$ cat config.mk
export PLATFORM = ihp-sg13g2
export DESIGN_NAME = adc_spi_sampler
export DESIGN_NICKNAME = d
export VERILOG_FILES = /design/src/rtl/adc_spi_pkg.sv /design/src/rtl/adc_sclk_divider.sv /design/src/rtl/adc_spi_sampler.sv
export SDC_FILE = /design/constraint.sdc
export NUM_CORES = 1
export LEC_CHECK = 0
export ABC_CLOCK_PERIOD_IN_PS = 1100
export BUFFER_PORTS_ARGS = -buffer_cell sg13g2_buf_2
export CORE_MARGIN = 30
export CORE_UTILIZATION = 50
export CTS_BUF_LIST = sg13g2_buf_8
export CTS_CLUSTER_SIZE = 5
export DETAILED_ROUTE_END_ITERATION = 10
export GPL_ROUTABILITY_DRIVEN = 0
export HOLD_SLACK_MARGIN = 0.12
export PLACE_DENSITY = 0.74
export SLEW_MARGIN = 20
export SYNTH_ARGS = -nofsm -noshare
export SYNTH_HDL_FRONTEND = slang
export SYNTH_SLANG_ARGS = --single-unit
$ cat constraint.sdc
create_clock -name clk -period 1.1 [get_ports clk]
set_input_delay 0.165 -clock clk [delete_from_list [all_inputs] [get_ports clk]]
set_output_delay 0.165 -clock clk [all_outputs]
set_load 0.005 [all_outputs]
$ cat src/rtl/adc_spi_pkg.sv
// Shared types and frame geometry for the serial ADC sampler.
// Period numbers below are 1-based SCLK periods within one chip-select frame.
package adc_spi_pkg;

    typedef enum logic [1:0] {
        IDLE,
        SETUP,
        SHIFT,
        HOLD
    } state_t;

    localparam int FRAME_BITS   = 17;
    localparam int CMD_BITS     = 5;
    localparam int NULL_BIT_IDX = 7;
    localparam int DATA_W       = 10;

endpackage

$ cat src/rtl/adc_sclk_divider.sv
// Half-period phase counter for the ADC serial clock.
// Emits strobes on the last clk cycle of each SCLK half period.
module adc_sclk_divider #(
    parameter int CLK_DIV = 4
) (
    input  logic clk,
    input  logic reset,
    input  logic run,
    input  logic sclk_level,
    output logic first_cycle,
    output logic rise_strobe,
    output logic fall_strobe
);

    localparam int PHASE_W = $clog2(CLK_DIV);

    if (CLK_DIV < 2 || CLK_DIV > 255) begin : g_bad_div
        $error("adc_sclk_divider: CLK_DIV must be in 2..255");
    end

    logic [PHASE_W-1:0] phase;
    logic               half_end;

    assign half_end    = run && (phase == PHASE_W'(CLK_DIV - 1));
    assign first_cycle = run && (phase == '0);
    assign rise_strobe = half_end && !sclk_level;
    assign fall_strobe = half_end && sclk_level;

    // NOTE: sequential state is always written with <= so every flop samples
    // the pre-edge values of its neighbours, independent of process ordering.
    always_ff @(posedge clk or posedge reset) begin
        if (reset) begin
            phase <= '0;
        end else if (!run || half_end) begin
            phase <= '0;
        end else begin
            phase <= phase + 1'b1;
        end
    end

endmodule

$ cat src/rtl/adc_spi_sampler.sv
// SPI master for a 10-bit serial ADC: sends a 5-bit channel command, reads the
// null bit and D9..D0, and presents the result as a registered sample.
module adc_spi_sampler
    import adc_spi_pkg::*;
#(
    parameter int CLK_DIV = 4,
    parameter int CS_HOLD = 8
) (
    input  logic              clk,
    input  logic              reset,
    input  logic              start,
    input  logic [2:0]        channel,
    output logic              busy,
    output logic [DATA_W-1:0] sample,
    output logic              sample_valid,
    output logic              frame_error,
    output logic              adc_cs_n,
    output logic              adc_sclk,
    output logic              adc_mosi,
    input  logic              adc_miso
);

    localparam int BIT_W = $clog2(FRAME_BITS);
    // Keeps the null bit and the ten data bits; earlier MISO bits fall off the top.
    localparam int RX_W  = FRAME_BITS - NULL_BIT_IDX + 1;
    // The IDLE cycle that follows HOLD is the last cs_n-high cycle of the guard,
    // so back-to-back frames see cs_n high for exactly CS_HOLD cycles.
    localparam int HOLD_CYCLES = (CS_HOLD > 1) ? CS_HOLD - 1 : 1;
    localparam int HOLD_W      = $clog2(HOLD_CYCLES + 1);

    state_t              state, state_next;
    logic [BIT_W-1:0]    bit_cnt, bit_cnt_next;
    logic [HOLD_W-1:0]   hold_cnt, hold_cnt_next;
    logic [2:0]          ch_lat, ch_next;
    logic [RX_W-1:0]     rx_shift, rx_next;
    logic                busy_next, cs_n_next, sclk_next, mosi_next;
    logic [DATA_W-1:0]   sample_next;
    logic                valid_next, error_next;

    logic first_cycle, rise_strobe, fall_strobe;

    adc_sclk_divider #(.CLK_DIV(CLK_DIV)) u_div (
        .clk        (clk),
        .reset      (reset),
        .run        ((state == SETUP) || (state == SHIFT)),
        .sclk_level (adc_sclk),
        .first_cycle(first_cycle),
        .rise_strobe(rise_strobe),
        .fall_strobe(fall_strobe)
    );

    function automatic logic cmd_bit(input logic [2:0] ch, input logic [BIT_W-1:0] idx);
        logic [CMD_BITS-1:0] cmd;
        cmd = {2'b11, ch} << idx;
        return (idx < BIT_W'(CMD_BITS)) ? cmd[CMD_BITS-1] : 1'b0;
    endfunction

    // NOTE: every variable gets a default before the case so no path leaves
    // one unassigned, which would otherwise infer a latch.
    always_comb begin
        state_next    = state;
        bit_cnt_next  = bit_cnt;
        hold_cnt_next = hold_cnt;
        ch_next       = ch_lat;
        rx_next       = rx_shift;
        sclk_next     = adc_sclk;
        mosi_next     = adc_mosi;
        sample_next   = sample;
        valid_next    = 1'b0;
        error_next    = 1'b0;

        case (state)
            IDLE: begin
                if (start) begin
                    state_next = SETUP;
                    ch_next    = channel;
                end
            end
            SETUP: begin
                // With SCLK still low, the end of the first half period is a rise strobe.
                if (rise_strobe) begin
                    state_next   = SHIFT;
                    bit_cnt_next = '0;
                    mosi_next    = cmd_bit(ch_lat, '0);
                end
            end
            SHIFT: begin
                if (adc_sclk && first_cycle) begin
                    rx_next = {rx_shift[RX_W-2:0], adc_miso};
                end
                if (rise_strobe) begin
                    sclk_next = 1'b1;
                end else if (fall_strobe) begin
                    sclk_next = 1'b0;
                    if (bit_cnt == BIT_W'(FRAME_BITS - 1)) begin
                        state_next    = HOLD;
                        hold_cnt_next = '0;
                        mosi_next     = 1'b0;
                        sample_next   = rx_shift[DATA_W-1:0];
                        valid_next    = 1'b1;
                        error_next    = rx_shift[DATA_W];
                    end else begin
                        bit_cnt_next = bit_cnt + 1'b1;
                        mosi_next    = cmd_bit(ch_lat, bit_cnt + 1'b1);
                    end
                end
            end
            HOLD: begin
                if (hold_cnt == HOLD_W'(HOLD_CYCLES - 1)) begin
                    state_next = IDLE;
                end else begin
                    hold_cnt_next = hold_cnt + 1'b1;
                end
            end
            default: state_next = IDLE;
        endcase

        busy_next = (state_next != IDLE);
        cs_n_next = !((state_next == SETUP) || (state_next == SHIFT));
    end

    always_ff @(posedge clk or posedge reset) begin
        if (reset) begin
            state        <= IDLE;
            bit_cnt      <= '0;
            hold_cnt     <= '0;
            ch_lat       <= '0;
            rx_shift     <= '0;
            busy         <= 1'b0;
            adc_cs_n     <= 1'b1;
            adc_sclk     <= 1'b0;
            adc_mosi     <= 1'b0;
            sample       <= '0;
            sample_valid <= 1'b0;
            frame_error  <= 1'b0;
        end else begin
            state        <= state_next;
            bit_cnt      <= bit_cnt_next;
            hold_cnt     <= hold_cnt_next;
            ch_lat       <= ch_next;
            rx_shift     <= rx_next;
            busy         <= busy_next;
            adc_cs_n     <= cs_n_next;
            adc_sclk     <= sclk_next;
            adc_mosi     <= mosi_next;
            sample       <= sample_next;
            sample_valid <= valid_next;
            frame_error  <= error_next;
        end
    end

endmodule

# Word level (Yosys, flattened, before mapping)
# Index checks and enable logic that the tools add are counted.
# word_totals
ff_bits	42
in_bits	7
output_inout_bits	16
word_cells	91
# op_classes
add_sub_neg	3
order_cmp	1
eq_ne	14
n_shift	1
n_mux	34
bitwise	1
n_reduce_logical	24
# op_table
operator	count
$mux 5	4
$mux 1	15
$mux 2	7
$mux 3	4
$ne 2x2->1 const B	5
$pmux 5 s2	1
$reduce_and 5->1	2
$eq 2x2->1 const B	4
$pmux 2 s4	1
$reduce_and 4->1	2
$reduce_bool 2->1	4
$pmux 3 s2	1
$reduce_and 2->1	3
$add 5x1->5 const B	1
$eq 5x5->1 const B	1
$logic_and 1x1->1	5
$lt 5x3->1 const B	1
$shl 5x5->5	1
$eq 2x1->1 const B	2
$logic_not 2->1	2
$add 3x1->3 const B	1
$eq 3x3->1 const B	1
$logic_not 1->1	3
$logic_or 1x1->1	3
4 further kinds	4

# Longest topological paths before layout
# Gate-level depths: netlist (run 1).
# logic_depth
word_depth	10
mapped_depth	5

# By module
# Synthesis (run 1) repeated with hierarchy kept, for this count alone.
# hier_totals
cells_unflattened	151
area_unflattened_um2	3394.7
# modules_own_cells
mod	n_inst	cells_per_inst	area_each_um2
adc_spi_sampler	1	140	3216.9
adc_sclk_divider	1	11	177.8

# Worst setup path before layout (run 1)
# OpenSTA, ideal clock, no wires.
# synth_timing
path_kind	register to register
from	register adc_sclk
to	register sample[0]
arrival_ns	0.992
path_slack_ns	-0.010
stages_incl_launch_ff	6
n_path_buf	1
synth_period_minus_slack_ns	1.110
path_cell_list	dfrbpq_1 -> nand3b_1 -> nor2_2 -> nand3b_1 -> buf_4 -> mux2_1
# synth_via
elab_chain_len	4
word_cells_on_any_way	5
# synth_lines
element	line	rtl
start: declaration	adc_spi_sampler.sv:18	output logic adc_sclk,
start signal: assignment	adc_spi_sampler.sv:144	adc_sclk <= sclk_next;
$logic_not 1->1	adc_sclk_divider.sv:26	assign rise_strobe = half_end && !sclk_level;
$logic_and 1x1->1	adc_sclk_divider.sv:26	
$not 1->1 (no line)	-	
$reduce_and 4->1 (no line) *	-	
end signal: assignment	adc_spi_sampler.sv:146	sample <= sample_next;
end: declaration	adc_spi_sampler.sv:14	output logic [DATA_W-1:0] sample,
# Every way passes the cells marked *; elsewhere a longest branch is shown, timed or not.
# A chain may end at the register's enable or synchronous reset.

# Worst setup path in the final report (run 1)
# layout_timing
from	register bit_cnt[2]
to	register sample[5]
# layout_via
elab_chain_len	2
# layout_lines
element	line	rtl
start: declaration	adc_spi_sampler.sv:32	logic [BIT_W-1:0] bit_cnt, bit_cnt_next;
start signal: assignment	adc_spi_sampler.sv:138	bit_cnt <= bit_cnt_next;
$eq 5x5->1	adc_spi_sampler.sv:95	if (bit_cnt == BIT_W'(FRAME_BITS - 1)) begin
$reduce_and 4->1 (no line)	-	
# Every way passes these cells.

==> results.yml, run 1 <==
run_status:
  status: "finished, final reports clean"
critical_path:
  worstPathMaxFanout: 8
  cpMostUsedCell: "nand3b_1"
  cp-start-kind: "flip-flop"
  crit_required_ns: 1.15
  slowest_delay_ns: 0.22
  slowest_stage: "nand3b_1"
  timing.critical_path.to_type: "flip-flop"
  crit_type: "flip-flop to flip-flop"
  crit_arrival_ns: 1.11
  path_cells: "nor2_1 > nand3b_1 > nand3b_1 > buf_8 > mux2_1"
  r2r_cells: 5
floorplan:
  start_util_pct: 51.2
  die_w_um: 141
  ios: 23
  placementRows: 21
  tapCellCount: 0
  coreArea_um2: 6360
  die-area_um2: 19800
  die_h_um: 141
placed_design:
  port_buffers: 22
  post-dp-hpwl_mm: 4.10
  dp.cells: 187
synth:
  synth_comb_area_leader: "multiplexers"
  netlist_instances: 147
  synthTopCellsByArea: "dfrbpq_1 63%, mux2_1 13%, a21oi_1 2.8%"
  synth-seq-area-share_pct: 63.2
  synthSimpleGateAreaFrac_pct: 13.1
  synth_cell_types: 26
  mappedNetlistNets: 154
  synth.area.mux_share_pct: 13.4
  synth_compound_area_share_pct: 6.41
  yosys_warnings: 1
  yosysTopAreaCellShare_pct: 63.2
  netlist_area_um2: 3260
  synth_area_per_cell_um2: 22.2
  synth_top_area_cell: "dfrbpq_1"
  synth_xor_xnor_area_share_pct: 1.78
  ys_ff_latch: 42
sta:
  worst_hold_slack_ns: 0.187
  drv_fanout: 0
  clock_skew_ns: 0.00291
  finalHoldViolCount: 0
  slew_headroom_pct: 89.2
  worst_pin_slew_ns: 0.272
  setup_tns_ns: 0
  fin_crit_sh_pct: 96.3
  finalSetupViolCount: 0
  max_freq_ghz: 0.944
  fin_crit_ns: 1.06
  slew_viol_final: 0
route:
  drcViolationCount: 0
  via_count: 1258
  wl_per_cell_um: 25.8
  drt_iter0_drc: 98
  drt_wl_total_mm: 5.37
  vias_per_cell: 6.05
  final_antenna_net_count: 0
  dr.pass1.iters: 4
final_layout:
  syn2layout_area_growth_pct: 20.3
  drive_gt1_share_pct: 21.2
  nets: 210
  antenna_cells: 0
  stdcell_count: 208
  multi_input_area_um2: 1140
  seq_area_um2: 2060
  fillerInstances: 318
clock_tree:
  root_buffer: "buf_8"
  htreeDepth: 3
  cts_tree: "done"
  cts_buffers: 9
  clkTransAtPathRegs_ns: 0.03
  clock_latency_ns: 0.17
  clock_sinks: 42
  cts.path.max_buffers: 2
grt:
  grt_pass1_vias: 1268
  overflow: 0
  grt_usage_pct: 3.79
  grt_max_degree: 9
  grt_pass1_wl_mm: 8.14
  antenna_found_initial: 0
power:
  swShare_pct: 13.6
  pwr-share-seq_pct: 66.1
  p_clk_share_pct: 32.6
  switchingPower_w: 0.000422
  peakVddDrop_v: 0.00683
  power_density_nw_per_um2: 791
  intPower_w: 0.00268
  p_leak_nw: 179
  combPwrFrac_pct: 1.4
job:
  max_cap_viol_count: 0
hold_path:
  holdPathStages: 2
  hp-class: "input port to flip-flop"
==> worst max-delay path, delay by kind of cell (launching register included) <==
kind	cells	cell delay [ns]
mux	1	0.14
buf+inv	1	0.15
flops	1	0.20
simple gates	3	0.45
==> through the flow <==
stage	setup slack (ns)	util [%]	instance area (µm²)	total power, W
floorplan	0.0122	-	3260	0.00209
global placement	0.0958	56.7	3610	0.00210
detailed placement	0.0475	56.7	3610	0.00211
CTS	0.0155	60.7	3860	0.00312
global route	-0.0242	61.6	3920	0.00317
finish	0.0405	61.6	3920	0.00310
==> final cells by class <==
class | count | area share (%)
inverter | 7 | 1.02
multi-input combinational | 95 | 29.0
sequential | 42 | 52.7
clock inverter | 7 | 0.973
clock buffer | 9 | 5.42
timing repair buffer | 48 | 10.8
==> sequential cells by signal, indices dropped and copies added, names as in the netlist <==
name	count
adc_sclk	1
frame_error	1
state	2
adc_cs_n	1
bit_cnt	5
hold_cnt	3
ch_lat	3
u_div.phase	2
sample_valid	1
adc_mosi	1
busy	1
sample	10
rx_shift	11
==> synth_stat cells <==
cell type and instances:
a21o_1 2, a21oi_1 10, a22oi_1 1, and2_1 3, and3_1 1, buf_1 1
buf_2 1, buf_4 1, dfrbpq_1 42, inv_1 7, mux2_1 24, nand2_1 3
nand2b_1 7, nand3_1 7, nand3b_1 4, nand4_1 1, nor2_1 7, nor2_2 1
nor2b_1 3, nor3_1 3, nor4_2 1, o21ai_1 9, or2_1 3, or3_1 1
xnor2_1 1, xor2_1 3
==> final timing paths <==
kind	end	start	slack [ns]
worst max-delay path	sample[5]	bit_cnt[2]	0.04
worst min-delay path	rx_shift[0]	adc_miso	0.19
worst max register to register	sample[5]	bit_cnt[2]	0.04
max in group asynchronous	ch_lat[1]	reset	0.56
min in group asynchronous	sample[6]	reset	0.24
worst min register to register	frame_error	rx_shift[10]	0.28
==> power by group through the flow <==
stage / logic, W / registers [W] / clock network (W)
after floorplan: 0.0000242 / 0.00206 / 0
after global placement: 0.0000412 / 0.00206 / 0
after detailed placement: 0.0000428 / 0.00206 / 0
after CTS: 0.0000431 / 0.00205 / 0.00103
after global routing: 0.0000473 / 0.00205 / 0.00107
final: 0.0000421 / 0.00205 / 0.00101
==> cells in the final DEF, fill, tap and decap left out, drive strengths merged <==
cell     n
nor3     3
nand2    3
nor2     8
a21o     2
inv     14
nor4     1
buf     57
and3     1
dfrbpq  42
nand3b   4
nor2b    3
mux2    24
and2     3
nand3    7
nand2b   7
nand4    1
xor2     3
or2      3
a21oi   10
xnor2    1
a22oi    1
or3      1
o21ai    9
==> routing by layer <==
layer | share of wire (%) | track usage (%) | wire length (µm)
Metal5 | 0 | 0 | 0
Metal4 | 2.9 | 0.185 | 157
Metal3 | 39 | 5.39 | 2090
Metal2 | 58 | 10.2 | 3120
==> cell families (layout without fill, tap and decap cells) <==
group / Yosys count / count (layout)
compound gates: 22 / 22
xor+xnor: 4 / 4
buf+inv: 10 / 71
flops: 42 / 42
mux: 24 / 24
simple gates: 45 / 45
==> what timing repair did <==
item	in CTS	in global routing
endpoints found under the setup margin	0	20
hold buffers	0	0
setup buffers	0	5
gates resized for setup	0	5
(Power assumes the default switching activity.)
==> inputs of run 2 (changes only) <==
Settings changed: SETUP_SLACK_MARGIN set to 0.15.
==> results.yml, run 2 (synthesis gave the netlist of run 1 again) <==
run_status:
  status: "finished, final reports clean"
route:
  wl_per_cell_um: 27.4
  drt_iter0_drc: 85
  drcViolationCount: 0
  final_antenna_net_count: 0
  via_count: 1299
  drt_wl_total_mm: 5.73
  vias_per_cell: 6.22
  dr.pass1.iters: 4
critical_path:
  crit_arrival_ns: 1.07
  cp-start-kind: "flip-flop"
  path_cells: "nand3b_1 > buf_4 > nor3_1 > buf_2 > buf_8 > mux2_1"
  slowest_delay_ns: 0.18
  slowest_stage: "dfrbpq_2"
  worstPathMaxFanout: 8
  timing.critical_path.to_type: "flip-flop"
  crit_required_ns: 1.15
  crit_type: "flip-flop to flip-flop"
sta:
  fin_crit_sh_pct: 92.9
  fin_crit_ns: 1.02
  setup_tns_ns: 0
  finalHoldViolCount: 0
  slew_headroom_pct: 92.0
  final.setup.worst_slack_ns: 0.0780
  clock_skew_ns: 0.00444
  slew_viol_final: 0
  drv_fanout: 0
  rsz0062_at_grt: "true"
  worst_pin_slew_ns: 0.200
  max_freq_ghz: 0.978
  finalSetupViolCount: 0
power:
  switchingPower_w: 0.000440
  p_clk_share_pct: 32.9
  intPower_w: 0.00268
  combPwrFrac_pct: 1.5
  swShare_pct: 14.1
  power_density_nw_per_um2: 773
  p_leak_nw: 177
  peakVddDrop_v: 0.00591
  pwr-share-seq_pct: 65.6
final_layout:
  stdcell_count: 209
  top_register: "rx_shift"
  multi_input_area_um2: 1150
  drive_gt1_share_pct: 29.7
  final_common_cell: "dfrbpq_1"
  final_util_pct: 63.5
  reg_top3: "rx_shift (11), sample (10), bit_cnt (5)"
  syn2layout_area_growth_pct: 24.0
  seq_area_um2: 2070
  fillerInstances: 300
  nets: 211
  antenna_cells: 0
  largest_reg_flops: 11
  mostFrequentLayoutCells: "37 x dfrbpq_1, 30 x buf_2, 24 x mux2_1, 14 x buf_8, 13 x inv_1"
clock_tree:
  root_buffer: "buf_8"
  ctsHoldBuffers: 0
  clock_sinks: 42
  cts_tree: "done"
  cts.path.max_buffers: 2
  clock_latency_ns: 0.17
  clkTransAtPathRegs_ns: 0.03
  cts_buffers: 9
  htreeDepth: 3
grt:
  grt_pass1_vias: 1297
  grt_max_degree: 9
  grt_usage_pct: 3.90
  overflow: 0
  antenna_found_initial: 0
  grt_pass1_wl_mm: 8.52
floorplan:
  coreArea_um2: 6360
  start_util_pct: 51.2
  die_w_um: 141
  placementRows: 21
  tapCellCount: 0
  ios: 23
  die-area_um2: 19800
  die_h_um: 141
placed_design:
  pre_cts_ws_ns: 0.0507
  post-dp-hpwl_mm: 4.03
  dp.cells: 186
  port_buffers: 22
hold_path:
  hp-class: "input port to flip-flop"
job:
  max_cap_viol_count: 0
[run 2: changes by cell type in the layout (fill, tap and decap cells not counted)]
cell,before,now
a21oi_2,0,1
buf_2,24,30
dfrbpq_2,4,5
nor3_1,3,2
nor2_1,7,6
buf_4,0,5
a21oi_1,10,9
nor2_2,1,2
buf_8,11,14
nor3_2,0,1
dfrbpq_1,38,37
buf_1,22,9
[run 2: metrics by stage]
| stage | power (W) | area [µm²] | hold slack [ns] |
|---|---|---|---|
| floorplan | 0.00209 | 3270 | 0.254 |
| global placement | 0.00211 | 3610 | 0.268 |
| detailed placement | 0.00211 | 3610 | 0.269 |
| CTS | 0.00313 | 3960 | 0.179 |
| global route | 0.00319 | 4040 | 0.184 |
| finish | 0.00312 | 4040 | 0.190 |
[run 2: path summary, 6_finish.rpt]
kind                       cells after the start          end  slack, ns    startpoint
setup / recovery                               6  rx_shift[3]       0.08      state[0]
hold / removal                                 2  rx_shift[0]       0.19      adc_miso
setup reg to reg                               6  rx_shift[3]       0.08      state[0]
hold reg to reg                                1  frame_error       0.28  rx_shift[10]
max in group asynchronous                      4  hold_cnt[0]       0.53         reset
min in group asynchronous                      2  rx_shift[7]       0.27         reset
[run 2: cell type report]
type | instances | share of cell area [%]
Timing Repair Buffer | 49 | 13.1
Clock buffer | 9 | 5.26
Sequential cell | 42 | 51.2
Clock inverter | 7 | 0.943
Inverter | 7 | 0.988
Multi-Input combinational cell | 95 | 28.6
[run 2: critical path, delay by kind of cell (launching register included)]
| family | cells | cell delay, ns |
|---|---|---|
| flops | 1 | 0.18 |
| buf+inv | 3 | 0.34 |
| mux | 1 | 0.16 |
| simple gates | 2 | 0.22 |
[run 2: power by group through the flow]
| stage | Combinational, W | Clock, W | Sequential [W] |
|---|---|---|---|
| 2_1_floorplan | 0.0000242 | 0 | 0.00206 |
| 4_1_cts | 0.0000470 | 0.00104 | 0.00205 |
| 3_3_place_gp | 0.0000442 | 0 | 0.00206 |
| 5_1_grt | 0.0000510 | 0.00110 | 0.00205 |
| 6_report | 0.0000466 | 0.00103 | 0.00205 |
| 3_5_place_dp | 0.0000469 | 0 | 0.00207 |
[run 2: metal layers]
metal / up-vias / routed length [µm] / global-route usage (%) / share of wire [%]
Metal3: 21 / 2290 / 5.33 / 40
Metal5: - / 0 / 0 / 0
Metal4: 0 / 103 / 0 / 1.8
Metal1: 667 / - / - / -
Metal2: 611 / 3340 / 10.9 / 58
[run 2: repair_timing]
| item | in CTS | in global routing |
|---|---|---|
| endpoints found under the setup margin | 29 | 35 |
| pin swaps | 2 | 2 |
| setup buffers | 5 | 2 |
| gates resized for setup | 6 | 15 |
==> inputs of run 3 (changes only) <==
Settings changed: CORE_MARGIN 30 to 20.
==> results.yml, run 3 (synthesis gave the netlist of run 1 again) <==
sta:
  drv_fanout: 0
  slew_viol_final: 0
  slew_headroom_pct: 91.4
  rsz0062_at_grt: "true"
  finalHoldViolCount: 0
  worst_pin_slew_ns: 0.215
  finalSetupViolCount: 0
  setup_tns_ns: 0
  max_freq_ghz: 1.00
  fin_crit_sh_pct: 90.7
  clock_skew_ns: 0.00261
  worst_hold_slack_ns: 0.194
  fin_crit_ns: 0.998
route:
  vias_per_cell: 6.02
  wl_per_cell_um: 24.7
  final_antenna_net_count: 0
  drt_iter0_drc: 87
  via_count: 1325
  drt_wl_total_mm: 5.43
  drcViolationCount: 0
  dr.pass1.iters: 4
final_layout:
  mostFrequentLayoutCells: "38 x dfrbpq_1, 34 x buf_2, 24 x mux2_1, 18 x buf_1, 13 x inv_1"
  multi_input_area_um2: 1160
  final_util_pct: 67.6
  drive_gt1_share_pct: 29.1
  largest_reg_flops: 11
  nets: 222
  top_register: "rx_shift"
  reg_top3: "rx_shift (11), sample (10), bit_cnt (5)"
  final_common_cell: "dfrbpq_1"
  syn2layout_area_growth_pct: 25.8
  antenna_cells: 0
  seq_area_um2: 2060
  stdcell_area_um2: 4100
  fillerInstances: 279
critical_path:
  crit_arrival_ns: 1.05
  crit_required_ns: 1.15
  timing.critical_path.to_type: "flip-flop"
  cp-start-kind: "flip-flop"
  worstPathMaxFanout: 8
  slowest_stage: "dfrbpq_2"
  path_cells: "nand3b_1 > buf_4 > nor2_2 > nand3b_1 > buf_4 > buf_8 > mux2_1"
  critical_path.top_delay_family: "buffers and inverters"
  crit_type: "flip-flop to flip-flop"
  slowest_delay_ns: 0.18
  r2r_setup_slack_ns: 0.10
  worst-path-buf-inv: 3
clock_tree:
  cts_buffers: 9
  htreeDepth: 3
  clock_sinks: 42
  clock_latency_ns: 0.17
  cts_tree: "done"
  cts.path.max_buffers: 2
  clkTransAtPathRegs_ns: 0.03
  root_buffer: "buf_8"
grt:
  grt_usage_pct: 5.44
  use_metal3_pct: 7.73
  overflow: 0
  metal2_usage_pct: 14.7
  antenna_found_initial: 0
  grt_pass1_vias: 1359
  groute.layer.metal4.usage_pct: 0.299
  busiest_layer: "Metal2"
  grt_pass1_wl_mm: 8.62
  grt_max_degree: 9
floorplan:
  die_h_um: 121
  ios: 23
  coreArea_um2: 6060
  placementRows: 20
  tapCellCount: 0
  die_w_um: 121
  start_util_pct: 53.7
  die-area_um2: 14600
placed_design:
  post-dp-hpwl_mm: 3.73
  place_area_um2: 3620
  port_buffers: 22
power:
  total_power_w: 0.00311
  p_leak_nw: 154
  peakVddDrop_v: 0.00735
  power_density_nw_per_um2: 758
job:
  max_cap_viol_count: 0
run_status:
  status: "finished, final reports clean"
hold_path:
  hp-class: "input port to flip-flop"
run 3: changes by cell type in the layout (fill, tap and decap cells not counted), sizes merged:
cell / before / now
buf: 58 / 69
run 3: path summary, 6_finish.rpt:
path	from	to	depth (start not counted)
setup / recovery	state[0]	sample[1]	7
hold / removal	adc_miso	rx_shift[0]	2
setup reg to reg	state[0]	sample[1]	7
hold reg to reg	rx_shift[10]	frame_error	1
max in group asynchronous	reset	sample[3]	4
min in group asynchronous	reset	bit_cnt[3]	2
run 3: routing by layer:
metal   wire length [µm]  part of all wire [%]
Metal2              2980                    55
Metal5                 0                     0
Metal4               199                   3.7
Metal3              2250                    41
run 3: where the power goes:
| part | total (W) | internal [W] | switching, W |
|---|---|---|---|
| clock network | 0.00101 | 0.000620 | 0.000394 |
| logic | 0.0000444 | 0.0000187 | 0.0000257 |
| registers | 0.00205 | 0.00204 | 0.00000678 |
| total | 0.00311 | 0.00268 | 0.000426 |
run 3: metrics by stage:
stage,setup WS [ns],cells
finish,0.102,220
global route,0.0590,220
CTS,0.122,214
detailed placement,0.0126,187
floorplan,0.0122,147
global placement,0.103,187
run 3: area by class of cell:
cell class              count  share of cell area [%]
flip-flops and latches     42                    50.4
inverters                   7                   0.974
clock buffers               9                    5.18
repair buffers             60                    14.2
clock inverters             7                   0.930
multi-input cells          95                    28.3
run 3: timing repair:
action / in CTS / in global routing
hold buffers: 0 / 0
setup buffers: 11 / 6
gates resized for setup: 4 / 14
pin swaps: 4 / 7
endpoints found under the setup margin: 28 / 38
